This design was run with a modified .lib file in place of the original IHP SG13G2 PDK's. Gate delays, capacitances and power were changed (see the excerpt below), so these are not the results of the original IHP SG13G2. The PDK's .lef, .gds and wire RC files are unchanged.

==> src/rtl/seven_segment_pkg.sv <==
// Shared types and helpers for the seven-segment display path.
package seven_segment_pkg;

    typedef enum logic [1:0] {
        IDLE,
        SHIFT,
        FINISH
    } state_t;

    localparam int BCD_NIBBLE_WIDTH = 4;

    // Decimal digits needed for an unsigned word of the given width (upper bound).
    function automatic int internal_digits(input int width);
        return (width + 2) / 3;
    endfunction

endpackage

==> src/rtl/bcd_digit_adjust.sv <==
// Double-dabble correction cell: a nibble of 5 or more gets 3 added before the next shift.
module bcd_digit_adjust (
    input  logic [3:0] digit,
    output logic [3:0] adjusted
);

    assign adjusted = (digit >= 4'd5) ? digit + 4'd3 : digit;

endmodule

==> src/rtl/binary_to_bcd_converter.sv <==
// Iterative double-dabble converter feeding the seven-segment controller with packed BCD digits.
// Handshake: start is honoured only while idle (including the done cycle); busy covers the
// conversion; done pulses for one cycle when bcdOut/blankMask/overflow have just been updated.
module binary_to_bcd_converter
    import seven_segment_pkg::*;
#(
    parameter int INPUT_WIDTH = 16,
    parameter int DIGITS      = 4
) (
    input  logic                                clock,
    input  logic                                reset,
    input  logic [INPUT_WIDTH-1:0]              binaryIn,
    input  logic                                start,
    output logic                                busy,
    output logic                                done,
    output logic [BCD_NIBBLE_WIDTH*DIGITS-1:0]  bcdOut,
    output logic [DIGITS-1:0]                   blankMask,
    output logic                                overflow,
    output state_t                              stateDebug
);

    localparam int INTERNAL_DIGITS = internal_digits(INPUT_WIDTH);
    localparam int BCD_W           = INTERNAL_DIGITS * BCD_NIBBLE_WIDTH;
    localparam int SR_W            = BCD_W + INPUT_WIDTH;
    localparam int CNT_W           = $clog2(INPUT_WIDTH + 1);
    localparam int EXT_DIGITS      = (INTERNAL_DIGITS > DIGITS) ? INTERNAL_DIGITS : DIGITS;
    localparam logic [DIGITS-1:0] BLANK_RESET = {{(DIGITS-1){1'b1}}, 1'b0};

    state_t                              state;
    logic [CNT_W-1:0]                    count;
    logic [SR_W-1:0]                     shift_reg;
    logic [SR_W-1:0]                     shift_adj;
    logic [EXT_DIGITS*BCD_NIBBLE_WIDTH-1:0] digits_ext;
    logic [DIGITS*BCD_NIBBLE_WIDTH-1:0]  bcd_next;
    logic                                ovf_next;
    logic [DIGITS-1:0]                   blank_next;
    logic                                zero_run;

    assign stateDebug = state;

    // Binary operand bits pass through untouched; only the BCD nibbles are corrected.
    assign shift_adj[INPUT_WIDTH-1:0] = shift_reg[INPUT_WIDTH-1:0];

    for (genvar g = 0; g < INTERNAL_DIGITS; g++) begin : g_adjust
        bcd_digit_adjust u_adjust (
            .digit    (shift_reg[INPUT_WIDTH + g*BCD_NIBBLE_WIDTH +: BCD_NIBBLE_WIDTH]),
            .adjusted (shift_adj[INPUT_WIDTH + g*BCD_NIBBLE_WIDTH +: BCD_NIBBLE_WIDTH])
        );
    end

    always_comb begin
        digits_ext = '0;
        digits_ext[BCD_W-1:0] = shift_reg[SR_W-1:INPUT_WIDTH];
    end

    assign bcd_next = digits_ext[DIGITS*BCD_NIBBLE_WIDTH-1:0];

    if (EXT_DIGITS > DIGITS) begin : g_overflow
        assign ovf_next = |digits_ext[EXT_DIGITS*BCD_NIBBLE_WIDTH-1:DIGITS*BCD_NIBBLE_WIDTH];
    end else begin : g_no_overflow
        assign ovf_next = 1'b0;
    end

    // A digit is blankable when it and every more significant digit are zero.
    always_comb begin
        blank_next = '0;
        zero_run   = 1'b1;
        for (int i = DIGITS - 1; i >= 1; i--) begin
            zero_run      = zero_run & (bcd_next[i*BCD_NIBBLE_WIDTH +: BCD_NIBBLE_WIDTH] == 4'd0);
            blank_next[i] = zero_run;
        end
        if (ovf_next) begin
            blank_next = '0;
        end
    end

    always_ff @(posedge clock or posedge reset) begin
        if (reset) begin
            state     <= IDLE;
            count     <= '0;
            shift_reg <= '0;
            busy      <= 1'b0;
            done      <= 1'b0;
            bcdOut    <= '0;
            overflow  <= 1'b0;
            blankMask <= BLANK_RESET;
        end else begin
            case (state)
                IDLE: begin
                    done <= 1'b0;
                    if (start) begin
                        shift_reg <= {{BCD_W{1'b0}}, binaryIn};
                        count     <= '0;
                        busy      <= 1'b1;
                        state     <= SHIFT;
                    end
                end
                SHIFT: begin
                    shift_reg <= shift_adj << 1;
                    if (count == CNT_W'(INPUT_WIDTH - 1)) begin
                        state <= FINISH;
                    end else begin
                        count <= count + CNT_W'(1);
                    end
                end
                FINISH: begin
                    bcdOut    <= bcd_next;
                    overflow  <= ovf_next;
                    blankMask <= blank_next;
                    done      <= 1'b1;
                    busy      <= 1'b0;
                    state     <= IDLE;
                end
                default: state <= IDLE;
            endcase
        end
    end

endmodule

==> config.mk <==
export PLATFORM = ihp-sg13g2
export DESIGN_NAME = binary_to_bcd_converter
export DESIGN_NICKNAME = d
export VERILOG_FILES = /design/src/rtl/seven_segment_pkg.sv /design/src/rtl/bcd_digit_adjust.sv /design/src/rtl/binary_to_bcd_converter.sv
export SDC_FILE = /design/constraint.sdc
export NUM_CORES = 1
export LEC_CHECK = 0
export BUFFER_PORTS_ARGS = -buffer_cell sg13g2_buf_2
export CAP_MARGIN = 25
export CORE_MARGIN = 18
export CORE_UTILIZATION = 62
export CTS_BUF_LIST = sg13g2_buf_4
export CTS_CLUSTER_SIZE = 4
export DETAILED_ROUTE_END_ITERATION = 8
export GPL_TIMING_DRIVEN = 0
export LIB_FILES = /design/modified/sg13g2_stdcell_typ_1p20V_25C.lib
export PLACE_DENSITY = 0.84
export SLEW_MARGIN = 20
export SYNTH_ARGS = -nofsm -noshare
export SYNTH_HDL_FRONTEND = slang
export SYNTH_SLANG_ARGS = --single-unit
export TNS_END_PERCENT = 100
==> constraint.sdc <==
create_clock -name clock -period 3.9 [get_ports clock]
set_input_delay 0.39 -clock clock [delete_from_list [all_inputs] [get_ports clock]]
set_output_delay 0.39 -clock clock [all_outputs]
set_load 0.05 [all_outputs]
==> ihp-sg13g2_excerpts/config.mk <==
# From ihp-sg13g2/config.mk (excerpt)
# A value set with ?= is a default, which the design's own settings replace.
export DONT_USE_CELLS += \
sg13g2_lgcp_1 \
sg13g2_sighold \
sg13g2_slgcp_1 \
sg13g2_dfrbp_2
export IO_PLACER_V ?= Metal2
export IO_PLACER_H ?= Metal3
export CORE_MARGIN ?= 17.5
export PLACE_DENSITY ?= 0.65
export MIN_ROUTING_LAYER    ?= Metal2
export MAX_ROUTING_LAYER    ?= Metal5
==> ihp-sg13g2_excerpts/tech.lef <==
# From ihp-sg13g2/lef/sg13g2_tech.lef (excerpt)
LAYER Metal2
  TYPE ROUTING ;
  DIRECTION VERTICAL ;
  PITCH 0.48 ;
  WIDTH 0.20 ;
END Metal2
LAYER Metal3
  TYPE ROUTING ;
  DIRECTION HORIZONTAL ;
  PITCH 0.42 ;
  WIDTH 0.20 ;
END Metal3
LAYER Metal4
  TYPE ROUTING ;
  DIRECTION VERTICAL ;
  PITCH 0.48 ;
  WIDTH 0.20 ;
END Metal4
LAYER Metal5
  TYPE ROUTING ;
  DIRECTION HORIZONTAL ;
  PITCH 0.42 ;
  WIDTH 0.20 ;
END Metal5
# From ihp-sg13g2/lef/sg13g2_stdcell.lef (excerpt)
SITE CoreSite
  CLASS CORE ;
  SIZE 0.48 BY 3.78 ;
END CoreSite
==> ihp-sg13g2_excerpts/setRC.tcl <==
# From ihp-sg13g2/setRC.tcl (excerpt)
# Resistance in kohm and capacitance in pF, per um of wire. Final timing uses extracted values instead.
set_layer_rc -layer Metal2 -resistance 2.53519E-03 -capacitance 1.69121E-04
set_layer_rc -layer Metal3 -resistance 1.54329E-03 -capacitance 1.82832E-04
set_layer_rc -layer Metal4 -resistance 6.31424E-04 -capacitance 1.66454E-04
set_layer_rc -layer Metal5 -resistance 6.84051E-04 -capacitance 8.57431E-05
set_wire_rc -signal -resistance 2.07259E-03 -capacitance 1.73072E-04
set_wire_rc -clock -resistance 2.48603E-03 -capacitance 1.44812E-04
==> ihp-sg13g2_excerpts/modified/cells.lib <==
/* Modified .lib (not the original IHP SG13G2 values) */
/* An excerpt, not the whole library; the values are the modified ones that the flow read. Cells:
   for some kinds of gate, the type with the most instances after synthesis of the first run. Some
   cells of the worst setup path after synthesis of the first run are included. Some of that path's
   arcs have their delay table, with only the index points near the path's slews and loads. Of an
   arc's conditions, only those that set its delay on the path are kept. The other tables are
   samples, cut to their first index points. Other cells, attributes and tables are omitted. */
/* /design/modified/sg13g2_stdcell_typ_1p20V_25C.lib (modified) */
library (sg13g2_stdcell_typ_1p20V_25C) {
  delay_model : table_lookup;
  capacitive_load_unit (1,pf);
  leakage_power_unit : "1pW";
  time_unit : "1ns";
  voltage_unit : "1V";
  nom_voltage : 1.2;
  power_lut_template (POWER_7x7ds1) {
    variable_1 : input_transition_time;
    variable_2 : total_output_net_capacitance;
  }
  lu_table_template (TIMING_DELAY_7x7ds1) {
    variable_1 : input_net_transition;
    variable_2 : total_output_net_capacitance;
  }
  power_lut_template (passive_POWER_7x1ds1) {
    variable_1 : input_transition_time;
  }
  cell (sg13g2_a21oi_1) {
    area : 9.072;
    cell_leakage_power : 225.52;
    pin (Y) {
      direction : "output";
      function : "!((A1*A2)+B1)";
      timing () {
        related_pin : "A1";
        timing_sense : negative_unate;
        timing_type : combinational;
        cell_rise (TIMING_DELAY_7x7ds1) {
          index_1 ("0.0186, 0.0966");
          index_2 ("0.001, 0.0234");
          values ( \
            "0.0455029, 0.173342", \
            "0.0704684, 0.204827" \
          );
        }
      }
    }
    pin (A1) {
      direction : "input";
      capacitance : 0.00319476;
    }
    pin (A2) {
      direction : "input";
      capacitance : 0.00323246;
    }
    pin (B1) {
      direction : "input";
      capacitance : 0.00305099;
    }
  }
  cell (sg13g2_and3_1) {
    area : 12.7008;
    cell_leakage_power : 263.992;
    pin (X) {
      direction : "output";
      function : "(A*B*C)";
      timing () {
        related_pin : "A";
        timing_sense : positive_unate;
        timing_type : combinational;
        cell_rise (TIMING_DELAY_7x7ds1) {
          index_1 ("0.0186, 0.0966, 0.174");
          index_2 ("0.001, 0.0234, 0.039");
          values ( \
            "0.121366, 0.223436, 0.282786", \
            "0.164295, 0.267054, 0.326793", \
            "0.195546, 0.300378, 0.360146" \
          );
        }
      }
    }
    pin (A) {
      direction : "input";
      capacitance : 0.00261179;
    }
    pin (B) {
      direction : "input";
      capacitance : 0.00258984;
    }
    pin (C) {
      direction : "input";
      capacitance : 0.00259815;
    }
  }
  cell (sg13g2_buf_2) {
    area : 9.072;
    cell_leakage_power : 167.021;
    pin (X) {
      direction : "output";
      function : "A";
      timing () {
        related_pin : "A";
        timing_sense : positive_unate;
        timing_type : combinational;
        cell_rise (TIMING_DELAY_7x7ds1) {
          index_1 ("0.174, 0.3294");
          index_2 ("0.0468, 0.078");
          values ( \
            "0.249462, 0.306819", \
            "0.300929, 0.357352" \
          );
        }
      }
    }
    pin (A) {
      direction : "input";
      capacitance : 0.00314311;
    }
  }
  cell (sg13g2_dfrbpq_1) {
    area : 48.9888;
    cell_leakage_power : 515.621;
    pin (Q) {
      direction : "output";
      function : "IQ";
      timing () {
        related_pin : "CLK";
        timing_sense : non_unate;
        timing_type : rising_edge;
        cell_rise (TIMING_DELAY_7x7ds1) {
          index_1 ("0.0186, 0.0966");
          index_2 ("0.039, 0.0648, 0.108");
          values ( \
            "0.354928, 0.451234, 0.611421", \
            "0.4062, 0.502026, 0.662318" \
          );
        }
      }
    }
    pin (CLK) {
      direction : "input";
      capacitance : 0.00312974;
      internal_power () {
        rise_power (passive_POWER_7x1ds1) {
          index_1 ("0.0186, 0.0966, 0.174");
          values ( \
            "0.0123724, 0.0119398, 0.0119693" \
          );
        }
      }
    }
    pin (D) {
      direction : "input";
      capacitance : 0.00160417;
    }
    pin (RESET_B) {
      direction : "input";
      capacitance : 0.00574793;
    }
    ff (IQ,IQN) {
      clear : "RESET_B'";
      clocked_on : "CLK";
      next_state : "D";
    }
  }
  cell (sg13g2_inv_1) {
    area : 5.4432;
    cell_leakage_power : 74.9738;
    pin (Y) {
      direction : "output";
      function : "!(A)";
      timing () {
        related_pin : "A";
        timing_sense : negative_unate;
        timing_type : combinational;
        cell_rise (TIMING_DELAY_7x7ds1) {
          index_1 ("0.0186, 0.0966");
          index_2 ("0.001, 0.0234");
          values ( \
            "0.0215929, 0.0891417", \
            "0.0418251, 0.133748" \
          );
        }
      }
    }
    pin (A) {
      direction : "input";
      capacitance : 0.00372769;
    }
  }
  cell (sg13g2_mux2_1) {
    area : 18.144;
    cell_leakage_power : 413.85;
    pin (X) {
      direction : "output";
      function : "(!S*A0)+(S*A1)";
      timing () {
        related_pin : "S";
        timing_sense : negative_unate;
        timing_type : combinational;
        when : "(A0 * !A1)";
        cell_fall (TIMING_DELAY_7x7ds1) {
          index_1 ("0.174, 0.3294, 0.6408");
          index_2 ("0.001, 0.0234, 0.039");
          values ( \
            "0.199064, 0.266928, 0.304418", \
            "0.230495, 0.298456, 0.335843", \
            "0.27647, 0.344455, 0.381939" \
          );
        }
      }
      internal_power () {
        related_pin : "S";
        rise_power (POWER_7x7ds1) {
          index_1 ("0.0186, 0.0966");
          index_2 ("0.001, 0.0234");
          values ( \
            "0.0131613, 0.0137132", \
            "0.0130289, 0.0135528" \
          );
        }
      }
    }
    pin (A0) {
      direction : "input";
      capacitance : 0.00358691;
    }
    pin (A1) {
      direction : "input";
      capacitance : 0.00372115;
    }
    pin (S) {
      direction : "input";
      capacitance : 0.0065149;
    }
  }
  cell (sg13g2_nand2_1) {
    area : 7.2576;
    cell_leakage_power : 90.9951;
    pin (Y) {
      direction : "output";
      function : "!(A*B)";
      timing () {
        related_pin : "A";
        timing_sense : negative_unate;
        timing_type : combinational;
        cell_rise (TIMING_DELAY_7x7ds1) {
          index_1 ("0.0186, 0.0966");
          index_2 ("0.001, 0.0234");
          values ( \
            "0.0368032, 0.140714", \
            "0.0708031, 0.209811" \
          );
        }
      }
    }
    pin (A) {
      direction : "input";
      capacitance : 0.00274163;
    }
    pin (B) {
      direction : "input";
      capacitance : 0.00282921;
    }
  }
  cell (sg13g2_nor2_1) {
    area : 7.2576;
    cell_leakage_power : 83.7527;
    pin (Y) {
      direction : "output";
      function : "!(A+B)";
    }
    pin (A) {
      direction : "input";
      capacitance : 0.00398329;
    }
    pin (B) {
      direction : "input";
      capacitance : 0.00382397;
    }
  }
  cell (sg13g2_nor2b_2) {
    area : 12.7008;
    pin (Y) {
      direction : "output";
      function : "!(A+!B_N)";
      timing () {
        related_pin : "B_N";
        timing_sense : positive_unate;
        timing_type : combinational;
        cell_rise (TIMING_DELAY_7x7ds1) {
          index_1 ("0.174, 0.3294, 0.6408, 1.263");
          index_2 ("0.001, 0.0468");
          values ( \
            "0.249621, 0.489572", \
            "0.314857, 0.557623", \
            "0.405122, 0.655809", \
            "0.526852, 0.795117" \
          );
        }
      }
    }
    pin (A) {
      direction : "input";
      capacitance : 0.00742986;
    }
    pin (B_N) {
      direction : "input";
      capacitance : 0.00351142;
    }
  }
  cell (sg13g2_o21ai_1) {
    area : 9.072;
    cell_leakage_power : 198.825;
    pin (Y) {
      direction : "output";
      function : "!((A1+A2)*B1)";
      timing () {
        related_pin : "A1";
        timing_sense : negative_unate;
        timing_type : combinational;
        cell_rise (TIMING_DELAY_7x7ds1) {
          index_1 ("0.0186, 0.0966");
          index_2 ("0.001, 0.0234");
          values ( \
            "0.0775361, 0.259407", \
            "0.110604, 0.296997" \
          );
        }
      }
      internal_power () {
        related_pin : "B1";
        rise_power (POWER_7x7ds1) {
          index_1 ("0.0186, 0.0966");
          index_2 ("0.001, 0.0234");
          values ( \
            "0.00312431, 0.00407176", \
            "0.00284137, 0.00363633" \
          );
        }
      }
    }
    pin (A1) {
      direction : "input";
      capacitance : 0.00424815;
    }
    pin (A2) {
      direction : "input";
      capacitance : 0.00420916;
    }
    pin (B1) {
      direction : "input";
      capacitance : 0.00404413;
    }
  }
  cell (sg13g2_or2_1) {
    area : 9.072;
    cell_leakage_power : 219.449;
    pin (X) {
      direction : "output";
      function : "(A+B)";
      timing () {
        related_pin : "A";
        timing_sense : positive_unate;
        timing_type : combinational;
        cell_rise (TIMING_DELAY_7x7ds1) {
          index_1 ("0.0186, 0.0966");
          index_2 ("0.001, 0.0234, 0.039");
          values ( \
            "0.0738404, 0.160267, 0.217164", \
            "0.122525, 0.209637, 0.266603" \
          );
        }
      }
    }
    pin (A) {
      direction : "input";
      capacitance : 0.00303656;
    }
    pin (B) {
      direction : "input";
      capacitance : 0.00282546;
    }
  }
  cell (sg13g2_tielo) {
    area : 7.2576;
    cell_leakage_power : 69.9961;
    pin (L_LO) {
      direction : "output";
      function : "0";
    }
  }
  cell (sg13g2_xor2_1) {
    area : 14.5152;
    cell_leakage_power : 297.555;
    pin (X) {
      direction : "output";
      function : "(A^B)";
      timing () {
        related_pin : "A";
        timing_sense : non_unate;
        timing_type : combinational;
        cell_rise (TIMING_DELAY_7x7ds1) {
          index_1 ("0.0186, 0.0966, 0.174");
          index_2 ("0.001, 0.0234");
          values ( \
            "0.107469, 0.348921", \
            "0.159831, 0.409494", \
            "0.191876, 0.460483" \
          );
        }
      }
    }
    pin (A) {
      direction : "input";
      capacitance : 0.00660706;
    }
    pin (B) {
      direction : "input";
      capacitance : 0.00590595;
    }
  }
}
# results with the modified .lib
After elaboration in Yosys (flattened, before gate mapping)
Cells that the tools add are included.
{ "op_classes": {"muxes": 18, "magnitude_cmp": 6, "n_bitwise": 2, "addsub": 7, "eq_ne": 6, "n_reduce_logical": 11} }
{ "ops": {"columns": ["op", "n"], "rows": [
  ["40-bit one-hot mux with 2 select lines", 1],
  ["40-bit 2-to-1 mux", 1],
  ["4-bit by 3-bit greater-or-equal comparator with 1-bit output (second input constant)", 6],
  ["4-bit 2-to-1 mux", 6],
  ["4-bit by 2-bit adder with 4-bit output (second input constant)", 5],
  ["4-bit logical NOT", 3],
  ["5-bit 2-to-1 mux", 2],
  ["5-bit one-hot mux with 2 select lines", 1],
  ["8-bit OR reduction", 1],
  ["2-bit != test (second input constant)", 3],
  ["2-bit AND reduction", 3],
  ["5-bit by 1-bit adder with 5-bit output (second input constant)", 1],
  ["5-bit by 4-bit == test with 1-bit output (second input constant)", 1],
  ["2-bit 2-to-1 mux", 2],
  ["1-bit one-hot mux with 2 select lines", 2],
  ["2-bit one-hot mux with 2 select lines", 1],
  ["2-bit nonzero test", 2],
  ["3-bit by 2-bit adder with 3-bit output (second input constant)", 1],
  ["3-bit 2-to-1 mux", 1],
  ["3-bit AND reduction", 1],
  ["1-bit bitwise AND", 2],
  ["2-bit by 1-bit == test with 1-bit output (second input constant)", 1],
  ["2-bit == test (second input constant)", 1],
  ["2-bit logical NOT", 1],
  ["1-bit 2-to-1 mux", 1]
]} }
{ "totals": {"out_inout_bits": 25, "register_bits": 70, "in_bits": 19, "word_cells": 58} }

Logic depth before layout (Yosys ltp)
Gate-level depths: netlist of the first run.
{ "logic_depth": {"ltp_word": 4, "mapped_depth": 6, "depth_no_buf": 4} }

By module
A second synthesis of the first run with hierarchy kept.
{ "unflattened": {"cells_unflattened": 343, "hier_area_um2": 6091.6} }
{ "modules_own_cells": {"columns": ["module", "cells_per_inst", "seq_area_each_um2", "area_per_inst_um2", "n_inst"], "rows": [
  ["binary_to_bcd_converter", 265, 3380.2, 5253.6, 1],
  ["bcd_digit_adjust", 13, 0.0, 139.7, 6]
]} }

Worst setup path before layout of the first run
Ideal clock, no wire load.
{ "synth_path": {"path_kind": "reg-to-reg", "from": "reg state[1] (netlist: stateDebug[1])", "to": "reg bcdOut[10]", "path_slack_ps": 2226, "setup_time_ps": 168, "n_path_buf": 1, "t_required_ps": 3732, "t_arrival_ps": 1507, "path_stages_with_launch": 4, "synth_period_minus_slack_ps": 1674, "path_cell_list": "dfrbpq_1 > nor2b_2 > buf_2 > mux2_1"} }
{ "synth_between": {"elab_chain_cells": 1} }
{ "synth_rtl": {"columns": ["element", "line", "rtl"], "rows": [
  ["start: declaration", "binary_to_bcd_converter.sv:29", "state_t state;"],
  ["start signal: assignment", "binary_to_bcd_converter.sv:79", "state <= IDLE;"],
  ["start signal: assignment", "binary_to_bcd_converter.sv:95", "state <= SHIFT;"],
  ["start signal: assignment", "binary_to_bcd_converter.sv:101", "state <= FINISH;"],
  ["2-bit == test", "binary_to_bcd_converter.sv:88", "case (state)"],
  ["end signal: assignment", "binary_to_bcd_converter.sv:107", "bcdOut <= bcd_next;"],
  ["end: declaration", "binary_to_bcd_converter.sv:16", "output logic [BCD_NIBBLE_WIDTH*DIGITS-1:0] bcdOut,"]
]} }
No other way between the ends.
A chain may end at the register's enable or synchronous reset.

Worst setup path after layout of the first run
{ "layout_path": {"from": "reg state[1] (netlist: stateDebug[1])", "to": "reg shift_reg[21]"} }
{ "layout_between": {"elab_chain_cells": 3, "word_cells_on_any_way": 6, "cone_classes": "eq/ne: 2; mux: 1; reduce/logical: 3"} }
{ "layout_rtl": {"columns": ["element", "line", "rtl"], "rows": [
  ["2-bit by 1-bit == test with 1-bit output or 2-bit logical NOT (tied branches)", "binary_to_bcd_converter.sv:88", null],
  ["2-bit nonzero test (no source line) or 2-bit != test (tied branches)", null, null],
  ["2-bit AND reduction (no source line)", null, null],
  ["end signal: assignment", "binary_to_bcd_converter.sv:92", "shift_reg <= {{BCD_W{1'b0}}, binaryIn};"],
  ["end signal: assignment", "binary_to_bcd_converter.sv:99", "shift_reg <= shift_adj << 1;"],
  ["end: declaration", "binary_to_bcd_converter.sv:31", "logic [SR_W-1:0] shift_reg;"]
]} }
Several ways; a longest one is shown, not always the timed one.

The excerpt's cells in the synthesized netlist of the first run
{ "synth_cell_usage": {"columns": ["lib_cell", "n", "total_area_um2"], "rows": [
  ["dfrbpq_1", 69, 3380.2],
  ["mux2_1", 46, 834.6],
  ["o21ai_1", 36, 326.6],
  ["nand2_1", 24, 174.2],
  ["nor2_1", 22, 159.7],
  ["a21oi_1", 19, 172.4],
  ["inv_1", 14, 76.2],
  ["buf_2", 10, 90.7],
  ["xor2_1", 5, 72.6],
  ["or2_1", 3, 27.2],
  ["and3_1", 2, 25.4],
  ["nor2b_2", 1, 12.7],
  ["tielo", 1, 7.3],
  ["types not in the excerpt (16)", 48, 526.0],
  ["all cells", 300, 5885.8]
]} }

Slew, load and delay along the worst setup path after synthesis of the first run
Ideal clock, no wire load.
{ "synth_launch": {"path_kind": "reg-to-reg", "launch_clock_arrival_ns": 0.0000} }
{ "synth_arcs": {"columns": ["lib_cell", "pins", "edges", "input_transition_ns", "fanout", "load_pF", "arc_delay_ns", "t_out_ns"], "rows": [
  ["dfrbpq_1", "CLK -> Q", "rise -> rise", 0.0000, 9, 0.0791, 0.4922, 0.4922],
  ["nor2b_2", "B_N -> Y", "rise -> rise", 0.4375, 8, 0.0268, 0.4846, 0.9768],
  ["buf_2", "A -> X", "rise -> rise", 0.3003, 10, 0.0658, 0.3257, 1.3025],
  ["mux2_1", "S -> X", "rise -> fall", 0.1895, 1, 0.0016, 0.2041, 1.5065]
]} }
{ "synth_capture": {"t_arrival_ns": 1.5065, "t_required_ns": 3.7325, "path_slack_ns": 2.2260} }

# results with the modified .lib
==> impl_metrics.yaml, run 1 <==
outcome:
  status: "finished with violations"
  failed_checks: "max-fanout violations"
sta:
  setup_tns_ns: 0
  worst_slew_pin_slew_ns: 0.449
  fmaxAchievable_ghz: 0.439
  final_hold_viol_count: 0
  drv_slew: 0
  holdWs_ns: 0.270
  grt_setup_unrepaired: "false"
  slew_headroom_pct: 82.1
  skew_ns: 0.00956
  fanout_violations: 1
  setup_viol: 0
  period_needed_ns: 2.28
  layout_worst_path_cycle_share_pct: 58.4
pwr:
  p_leak_uw: 0.232
  power.density_nw_per_um2: 445
  vdd_drop_max_mv: 4.76
floorplanning:
  initial_core_util_pct: 64.2
  die_area_um2: 17800
  tapCellCount: 0
  io_pins: 44
  core-area_um2: 9160
  die_h_um: 133
  die_x_um: 133
  rows: 25
worst_hold_path:
  hold_path.class: "primary input to flop"
  holdPathStages: 3
route:
  drt_iter0_markers: 207
  routed_via_density: 6.38
  via_count: 2513
  drtAntennaViolNets: 0
  routed_wirelength_um: 10700
  post_drt_wl_per_cell_um: 27.1
  firstDrtPassIters: 4
  drc: 0
global_routing:
  gr-usage-all-layers_pct: 8.81
  antenna_found_initial: 0
  grt_max_degree: 17
  grt_pass1_wl_um: 17200
  grt-ovfl-total: 0
  grt_pass1_vias: 2520
yosys:
  synth.avg_cell_area_um2: 19.6
  synth-seq-cells: 69
  synth_cells: 300
  yosysUniqueCellTypes: 29
  ys_warn_count: 1
  netlist_area_um2: 5890
  synth.yosys.seq_area_share_pct: 57.4
  syn-num-nets: 319
setup_path:
  startpoint_type: "flop"
  crit_required_ns: 4.12
  path_class: "flop to flop"
  r2r_cells: 8
  cp_max_fo: 8
  crit_slowest_cell: "buf_1"
  cp-end-kind: "flop"
  crit_path_cell_trace: "buf_1 -> nand2b_1 -> buf_2 -> buf_2 -> buf_1 -> buf_2 -> buf_1 -> o21ai_1"
  cp_data_arrival_time_ns: 2.50
  slowest_delay_ns: 0.32
clocking:
  ctsResizeCount: 0
  cts_tree: "done"
  insertion_delay_ns: 0.41
  postCtsSetupBuffers: 0
  cts_root_buf: "buf_4"
  cts_buffers: 17
  cts.hold.buffers_added: 0
  cts.sinks: 69
  cts.path.max_buffers: 2
  path_clk_slew_ns: 0.06
  htree_num_levels: 4
layout:
  nets: 404
  n_antenna_cell: 0
  nFillCells: 378
  area_delta_synth_final_pct: 14.6
  drive_above_1_share_pct: 19.8
  largest_reg_flops: 40
placed_design:
  dp_hpwl_um: 8040
  port_buffers: 42
  place.gp.congestion: 0.451
job:
  maxCapViolCount: 0
[worst max-delay path, delay by kind of cell, from the launching register on]
| family | cells | cell delay, ns |
|---|---|---|
| AOI/OAI and AO/OA | 1 | 0.18 |
| buffers and inverters | 6 | 1.43 |
| and+or+nand+nor | 1 | 0.20 |
| DFF | 1 | 0.29 |
[logic make-up after synthesis]
kind of cell / Yosys count / share of synthesized area, %
simple gates: 85 / 12.8
flops: 69 / 57.4
xor+xnor: 5 / 1.23
other cells: 1 / 0.123
mux: 46 / 14.2
compound gates: 66 / 10.8
buf+inv: 28 / 3.45
[placed cells by master (no fill, tap or decap)]
master / Yosys / routed
or2_1: 3 / 3
buf_2: 10 / 52
tielo: 1 / 1
nor4_1: 1 / 1
nand4_1: 3 / 3
nor2_2: 3 / 3
nor2_1: 22 / 22
nor2b_2: 1 / 1
dfrbpq_1: 69 / 69
a22oi_1: 4 / 4
nand2b_1: 3 / 3
and2_1: 1 / 1
o21ai_1: 36 / 36
nand2_1: 24 / 24
a21o_1: 6 / 6
nor4_2: 3 / 3
mux2_1: 46 / 46
or2_2: 1 / 1
buf_4: 1 / 18
a221oi_1: 1 / 1
inv_1: 14 / 25
a21oi_1: 19 / 19
nor3_1: 8 / 8
buf_1: 3 / 27
nor2b_1: 3 / 3
nand3b_1: 1 / 1
and3_1: 2 / 2
nand3_1: 6 / 6
xor2_1: 5 / 5
[metrics by stage]
step,setup slack [ns],util (%),total power (µW),instances,instance area (µm²)
global route,1.46,73.6,3130,394,6750
CTS,1.63,73.6,3000,394,6750
floorplan,1.72,-,2390,300,5890
finish,1.62,73.6,3000,394,6750
global placement,1.21,68.4,2550,342,6270
detailed placement,1.70,70.3,2630,366,6440
[final timing paths]
check	slack, ns	end	start
worst max-delay path	1.62	shift_reg[21]$_DFFE_PP0P_	stateDebug[1]$_DFFE_PP0P_
worst min-delay path	0.27	busy$_DFFE_PP0P_	start
worst max register to register	1.62	shift_reg[21]$_DFFE_PP0P_	stateDebug[1]$_DFFE_PP0P_
worst min register to register	0.39	count[4]$_DFFE_PP0P_	count[4]$_DFFE_PP0P_
max in group asynchronous	2.20	stateDebug[0]$_DFFE_PP0P_	reset
min in group asynchronous	0.68	shift_reg[24]$_DFFE_PP0P_	reset
[Yosys cell counts]
cell type,n,area [µm²]
inv_1,14,76.2
a21o_1,6,76.2
nand4_1,3,32.7
and2_1,1,9.07
nand3_1,6,54.4
or2_1,3,27.2
o21ai_1,36,327
tielo,1,7.26
xor2_1,5,72.6
nor4_1,1,10.9
a21oi_1,19,172
dfrbpq_1,69,3380
or2_2,1,10.9
nand2_1,24,174
nor2b_1,3,27.2
nor4_2,3,65.3
a221oi_1,1,14.5
buf_1,3,21.8
and3_1,2,25.4
nor2b_2,1,12.7
nor2_2,3,32.7
buf_4,1,14.5
nor2_1,22,160
mux2_1,46,835
nand2b_1,3,27.2
nor3_1,8,72.6
nand3b_1,1,12.7
a22oi_1,4,43.4
buf_2,10,90.7
[report_power, final]
part / internal (µW) / switching (µW)
Combinational: 520 / 463
Clock: 200 / 183
Sequential: 1460 / 175
[final cells by class]
cell class              count  area (µm²)  area share [%]
multi-input cells         202        2300            34.0
clock buffers              17         247            3.66
tie cells                   1        7.26           0.108
flip-flops and latches     69        3380            50.1
inverters                  14        76.2            1.13
repair buffers             66         555            8.23
clock inverters            11        59.9           0.887
plain buffers              14         127            1.88
[metal layers]
layer	track usage [%]	share of wire [%]	wire (µm)	vias to the layer above
Metal3	11.8	38	4100	72
Metal5	0	0.094	10	-
Metal2	24.5	57	6100	1159
Metal1	-	-	-	1280
Metal4	0.640	4.2	448	2
Power figures use the tool's default switching activity.
==> run 2: changes to the inputs <==
--- a/config.mk
+++ b/config.mk
@@ -5,16 +5,17 @@
 export SDC_FILE = /design/constraint.sdc
 export NUM_CORES = 1
 export LEC_CHECK = 0
+export ABC_AREA = 1
 export BUFFER_PORTS_ARGS = -buffer_cell sg13g2_buf_2
 export CAP_MARGIN = 25
 export CORE_MARGIN = 18
-export CORE_UTILIZATION = 62
+export CORE_UTILIZATION = 53
 export CTS_BUF_LIST = sg13g2_buf_4
 export CTS_CLUSTER_SIZE = 4
 export DETAILED_ROUTE_END_ITERATION = 8
 export GPL_TIMING_DRIVEN = 0
 export LIB_FILES = /design/modified/sg13g2_stdcell_typ_1p20V_25C.lib
-export PLACE_DENSITY = 0.84
+export PLACE_DENSITY = 0.76
 export SLEW_MARGIN = 20
 export SYNTH_ARGS = -nofsm -noshare
 export SYNTH_HDL_FRONTEND = slang
==> constraint.sdc (replaced) <==
create_clock -name clock -period 1.96 [get_ports clock]
set_input_delay 0.196 -clock clock [delete_from_list [all_inputs] [get_ports clock]]
set_output_delay 0.196 -clock clock [all_outputs]
set_load 0.05 [all_outputs]
# results with the modified .lib
==> run 2 against run 1 <==
Net effect:
- the flow still finishes with violations (max-fanout violations)
- worst setup slack lost 1.4 ns
- clock power grew 99%
- clock-buffer cell count is the same
- clock skew shrank 0.0045 ns
- routed wire length grew 8.0%
- combinational power grew 130%
- die area grew 14%
- synthesized cell count grew 30%
==> impl_metrics.yaml, run 2 <==
clocking:
  insertion_delay_ns: 0.40
  cts_root_buf: "buf_4"
  cts.path.max_buffers: 2
  cts_tree: "done"
  htree_num_levels: 4
  cts_buffers: 17
  cts.sinks: 69
  postCtsSetupBuffers: 0
  path_clk_slew_ns: 0.06
sta:
  setup_tns_ns: 0
  final_hold_viol_count: 0
  holdWs_ns: 0.0330
  period_needed_ns: 1.75
  setup_viol: 0
  fanout_violations: 1
  slew_headroom_pct: 86.5
  worst_slew_pin_slew_ns: 0.339
  layout_worst_path_cycle_share_pct: 89.4
  fmaxAchievable_ghz: 0.571
  grt_setup_unrepaired: "false"
  skew_ns: 0.00506
  drv_slew: 0
setup_path:
  cp_max_fo: 8
  crit_path_cell_trace: "inv_1 -> nand2_1 -> buf_4 -> buf_2 -> inv_2 -> buf_2 -> buf_1 -> nand2_1 -> a22oi_1"
  crit_slowest_cell: "dfrbpq_1"
  cp_data_arrival_time_ns: 1.98
  slowest_delay_ns: 0.31
  reg2reg_slack_ns: 0.21
  startpoint_type: "flop"
  cp-end-kind: "flop"
  path_class: "flop to flop"
  crit_required_ns: 2.19
layout:
  seq_area_um2: 3380
  final_cell_mix: "98 x inv_1, 72 x a21oi_1, 69 x dfrbpq_1"
  layout_commonest_cell: "inv_1"
  multiInputGateArea_um2: 1940
  area_delta_synth_final_pct: 16.5
  nFillCells: 539
  n_antenna_cell: 0
  largest_reg_flops: 40
  drive_above_1_share_pct: 18.1
  nets: 501
floorplanning:
  initial_core_util_pct: 55.4
  core-area_um2: 10800
  die_x_um: 142
  rows: 27
  die_h_um: 142
  io_pins: 44
  die_area_um2: 20300
  tapCellCount: 0
yosys:
  synth_top_cell_by_area: "dfrbpq_1"
  synth_comb_area_leader: "compound AO/OA/AOI/OAI gates"
  synthFlopType: "dfrbpq_1"
  synth.avg_cell_area_um2: 15.4
  synth-seq-cells: 69
  yosysUniqueCellTypes: 21
  syn-num-nets: 408
  synth_top_area_share_pct: 56.4
  netlist_area_um2: 5990
  yosys-top-cells-area: "dfrbpq_1 56%, a21oi_1 11%, inv_1 8.0%"
  synth_xor_area_share_pct: 0
  synth.top_cells.by_count: "88 x inv_1, 72 x a21oi_1, 69 x dfrbpq_1"
  yosys.area_share.simple_pct: 10.9
  synth_compound_area_share_pct: 21.5
  ys_warn_count: 1
  synth_cells: 389
  synth.yosys.seq_area_share_pct: 56.4
  yosysMostFrequentCell: "inv_1"
  synthMuxAreaShare_pct: 0
route:
  drc: 0
  post_drt_wl_per_cell_um: 23.5
  drtAntennaViolNets: 0
  firstDrtPassIters: 4
  routed_via_density: 5.90
  routed_wirelength_um: 11500
  drt_iter0_markers: 207
  via_count: 2897
job:
  maxCapViolCount: 0
outcome:
  failed_checks: "max-fanout violations"
  status: "finished with violations"
global_routing:
  grt_max_degree: 17
  grt_pass1_vias: 3007
  gr-usage-all-layers_pct: 8.18
  grt_pass1_wl_um: 18300
  grt-ovfl-total: 0
  antenna_found_initial: 0
placed_design:
  dp_hpwl_um: 8590
  port_buffers: 42
  place.gp.congestion: 0.512
pwr:
  p_leak_uw: 0.339
  vdd_drop_max_mv: 10.9
  power.density_nw_per_um2: 920
worst_hold_path:
  hold_path.class: "primary input to flop"
[run 2: cell types whose count changed in the layout (fill, tap and decap cells not counted), sizes merged, moves of 5 or more]
cell	before	now
a22oi	4	26
xor2	5	0
mux2	46	0
nor3	8	3
a21oi	19	74
nor2	25	41
dlygate4sd3	0	6
inv	25	102
a21o	6	14
o21ai	36	16
[run 2: worst max-delay path, delay by kind of cell (launching register included)]
family	cells	cell delay (ns)
flip-flops	1	0.31
buffers and inverters	6	0.91
AO/OA/AOI/OAI	1	0.10
AND/OR/NAND/NOR	2	0.26
[run 2: kinds of logic after synthesis]
group,after synthesis
compound gates,130
buf+inv,107
flops,69
other cells,1
simple gates,82
[run 2: where the power goes]
part | internal (µW) | switching [µW] | total, µW
Sequential | 3110 | 287 | 3390
Combinational | 938 | 1330 | 2270
Clock | 397 | 364 | 761
Total | 4440 | 1980 | 6430
[run 2: final timing paths]
kind | start | to | cells past startpoint
hold / removal | binaryIn[5] | shift_reg[5]$_DFFE_PP0P_ | 3
setup / recovery | stateDebug[1]$_DFFE_PP0P_ | shift_reg[5]$_DFFE_PP0P_ | 9
hold reg to reg | count[4]$_DFFE_PP0P_ | count[4]$_DFFE_PP0P_ | 2
max in group asynchronous | reset | shift_reg[12]$_DFFE_PP0P_ | 6
min in group asynchronous | reset | shift_reg[22]$_DFFE_PP0P_ | 3
setup reg to reg | stateDebug[1]$_DFFE_PP0P_ | shift_reg[5]$_DFFE_PP0P_ | 9
[run 2: cell type report]
class	instances	area share (%)
sequential	69	48.4
multi-input combinational	212	27.8
timing repair buffer	74	9.72
inverter	91	7.20
clock buffer	17	3.53
buffer	16	2.36
clock inverter	11	0.857
tie	1	0.104
[run 2: per-layer routing]
layer	track usage (%)	routed length, µm
Metal3	13.4	5300
Metal5	0	0
Metal2	19.8	5640
Metal4	0.254	582
[run 2: what timing repair did]
item | 4_1_cts | 5_1_grt
setup endpoints to repair | 1 | 34
hold buffers | 2 | 4
hold endpoints to repair | 2 | 4
resized for setup | 1 | 6
[run 2: per-stage QoR]
| stage | util, % | instances | worst slack [ns] | area, µm² | total power (µW) |
|---|---|---|---|---|---|
| global route | 64.5 | 491 | 0.0509 | 6980 | 6790 |
| global placement | 58.9 | 431 | 0.374 | 6380 | 5520 |
| finish | 64.5 | 491 | 0.209 | 6980 | 6430 |
| CTS | 63.8 | 487 | 0.00544 | 6910 | 6420 |
| detailed placement | 60.6 | 457 | 0.0270 | 6560 | 5660 |
| floorplan | - | 389 | 0.533 | 5990 | 5060 |
==> run 3: changes to the inputs <==
--- a/config.mk
+++ b/config.mk
@@ -6,7 +6,7 @@
 export NUM_CORES = 1
 export LEC_CHECK = 0
 export ABC_AREA = 1
-export BUFFER_PORTS_ARGS = -buffer_cell sg13g2_buf_2
+export BUFFER_PORTS_ARGS = -buffer_cell sg13g2_buf_4
 export CAP_MARGIN = 25
 export CORE_MARGIN = 18
 export CORE_UTILIZATION = 53
# results with the modified .lib
==> run 3 against run 2 <==
Net effect:
- the run still ends with max-fanout violations unresolved
- sequential share of layout area down 1.6 points
- sequential power about the same
- clock-buffer cell count unchanged
- worst setup slack worse by 0.018 ns
- combinational power up 4%
- maximum frequency down 1.0%
- routed wire length up 0.27%
- worst hold slack worse by 0.0029 ns
- flip-flop and latch count unchanged
- non-clock buffer count up 1
- critical path depth up 1
- critical path type unchanged
- critical endpoint is now shift_reg[6]$_DFFE_PP0P_
==> impl_metrics.yaml, run 3 (synthesis gave the netlist of run 2 again) <==
route:
  drtAntennaViolNets: 0
  post_drt_wl_per_cell_um: 23.5
  drc: 0
  routed_via_density: 5.79
  drt_iter0_markers: 154
  via_count: 2850
  firstDrtPassIters: 4
  routed_wirelength_um: 11500
outcome:
  failed_checks: "max-fanout violations"
  status: "finished with violations"
pwr:
  combPwrFrac_pct: 36.3
  internal_power_uw: 4550
  power.density_nw_per_um2: 904
  switching_power_uw: 1990
  vdd_drop_max_mv: 10.8
  power_frac_clock_pct: 11.8
  p_leak_uw: 0.323
  switching_share_pct: 30.5
  seqPwrFrac_pct: 52.0
sta:
  worst_slew_pin_slew_ns: 0.327
  grt_setup_unrepaired: "false"
  fmaxAchievable_ghz: 0.565
  final_hold_viol_count: 0
  setup_tns_ns: 0
  period_needed_ns: 1.77
  fanout_violations: 1
  layout_setup_ws_ns: 0.190
  skew_ns: 0.00931
  setup_viol: 0
  slew_headroom_pct: 86.9
  drv_slew: 0
  layout_worst_path_cycle_share_pct: 90.3
  holdWs_ns: 0.0301
worst_hold_path:
  hold_path.class: "primary input to flop"
  holdPathStages: 3
  min_to: "shift_reg[13]$_DFFE_PP0P_"
  hold_start: "binaryIn[13]"
floorplanning:
  die_h_um: 142
  io_pins: 44
  die_x_um: 142
  die_area_um2: 20300
  core-area_um2: 10800
  rows: 27
  initial_core_util_pct: 55.4
  tapCellCount: 0
layout:
  final_core_util_pct: 66.8
  area_delta_synth_final_pct: 20.6
  drive_above_1_share_pct: 18.1
  largest_reg_flops: 40
  layout_commonest_cell: "inv_1"
  n_antenna_cell: 0
  final_cell_mix: "98 x inv_1, 72 x a21oi_1, 69 x dfrbpq_1"
  nets: 502
placed_design:
  post-place-ws_ns: 0.00936
  port_buffers: 42
  place.gp.congestion: 0.512
  dp_hpwl_um: 8740
setup_path:
  r2r-end: "shift_reg[6]$_DFFE_PP0P_"
  path_class: "flop to flop"
  reg2reg_slack_ns: 0.19
  crit_path_cell_trace: "inv_1 -> nand2_1 -> buf_4 -> buf_2 -> inv_2 -> buf_4 -> buf_2 -> o21ai_1 -> a21oi_1 -> a21o_1"
  cp-end-kind: "flop"
  path_buf_inv: 6
  r2r_cells: 10
  cp_data_arrival_time_ns: 2.03
  slowest_delay_ns: 0.35
  startpoint_type: "flop"
  crit_required_ns: 2.22
  r2r_start: "stateDebug[1]$_DFFE_PP0P_"
  cp_max_fo: 8
  crit_slowest_cell: "dfrbpq_1"
  path_delay_family: "buffers and inverters"
global_routing:
  grt_max_degree: 17
  gr-usage-all-layers_pct: 8.17
  grt_pass1_vias: 2891
  antenna_found_initial: 0
  grt_pass1_wl_um: 18300
  grt-ovfl-total: 0
clocking:
  cts_buffers: 17
  path_clk_slew_ns: 0.07
  cts_tree: "done"
  postCtsSetupBuffers: 0
  cts.sinks: 69
  insertion_delay_ns: 0.41
  cts_root_buf: "buf_4"
  cts.path.max_buffers: 2
  htree_num_levels: 4
job:
  maxCapViolCount: 0
==> run 3: changes by cell type in the layout (fill, tap and decap cells not counted) <==
cell / previous run / this run
buf_4: 20 / 62
dlygate4sd3_1: 6 / 7
buf_2: 54 / 12
==> run 3: what timing repair did <==
action | in CTS | in global routing
hold endpoints to repair | 0 | 7
gates resized for setup | 3 | 4
endpoints found under the setup margin | 4 | 30
hold buffers | 0 | 7
==> run 3: layer usage <==
metal / global-route usage [%] / vias to the layer above / routed length (µm)
Metal5: 0 / - / 0
Metal4: 0.138 / 0 / 608
Metal3: 12.7 / 76 / 5210
Metal2: 20.7 / 1270 / 5730
Metal1: - / 1504 / -
==> run 3: power groups by stage <==
stage               clock [µW]  combinational (µW)  sequential (µW)
global placement             0                2220             3420
floorplan                    0                1400             3650
global route               839                2600             3450
CTS                        780                2370             3400
detailed placement           0                2350             3430
finish                     769                2370             3400
==> run 3: metrics by stage <==
stage	cells	total power [µW]	instance area, µm²
floorplan	389	5060	5990
global placement	431	5640	6600
detailed placement	457	5790	6790
CTS	485	6550	7110
global route	492	6890	7230
finish	492	6540	7230
==> run 3: final cells by class <==
cell class | count | area (µm²)
sequential | 69 | 3380
timing repair buffer | 75 | 924
clock inverter | 11 | 59.9
inverter | 91 | 503
fill | 530 | 3600
clock buffer | 17 | 247
buffer | 16 | 165
multi-input combinational | 212 | 1940
tie | 1 | 7.26
==> run 3: worst max-delay path by stage <==
stage          slack [ns]  cells after the start                        end                 startpoint
6_report             0.19                     10   shift_reg[6]$_DFFE_PP0P_  stateDebug[1]$_DFFE_PP0P_
3_5_place_dp        0.009                      9  shift_reg[16]$_DFFE_PP0P_  stateDebug[1]$_DFFE_PP0P_
3_3_place_gp         0.38                      2      bcdOut[2]$_DFFE_PP0P_                      reset
5_1_grt             0.007                      9   shift_reg[5]$_DFFE_PP0P_  stateDebug[1]$_DFFE_PP0P_
4_1_cts              0.01                     10   shift_reg[6]$_DFFE_PP0P_  stateDebug[1]$_DFFE_PP0P_
2_1_floorplan        0.53                      8   shift_reg[2]$_DFFE_PP0P_  stateDebug[1]$_DFFE_PP0P_
==> run 3: worst min-delay path, cell delays in order <==
cell and delay [ns]:
buf_4 0.07, a21oi_1 0.07, a22oi_1 0.06
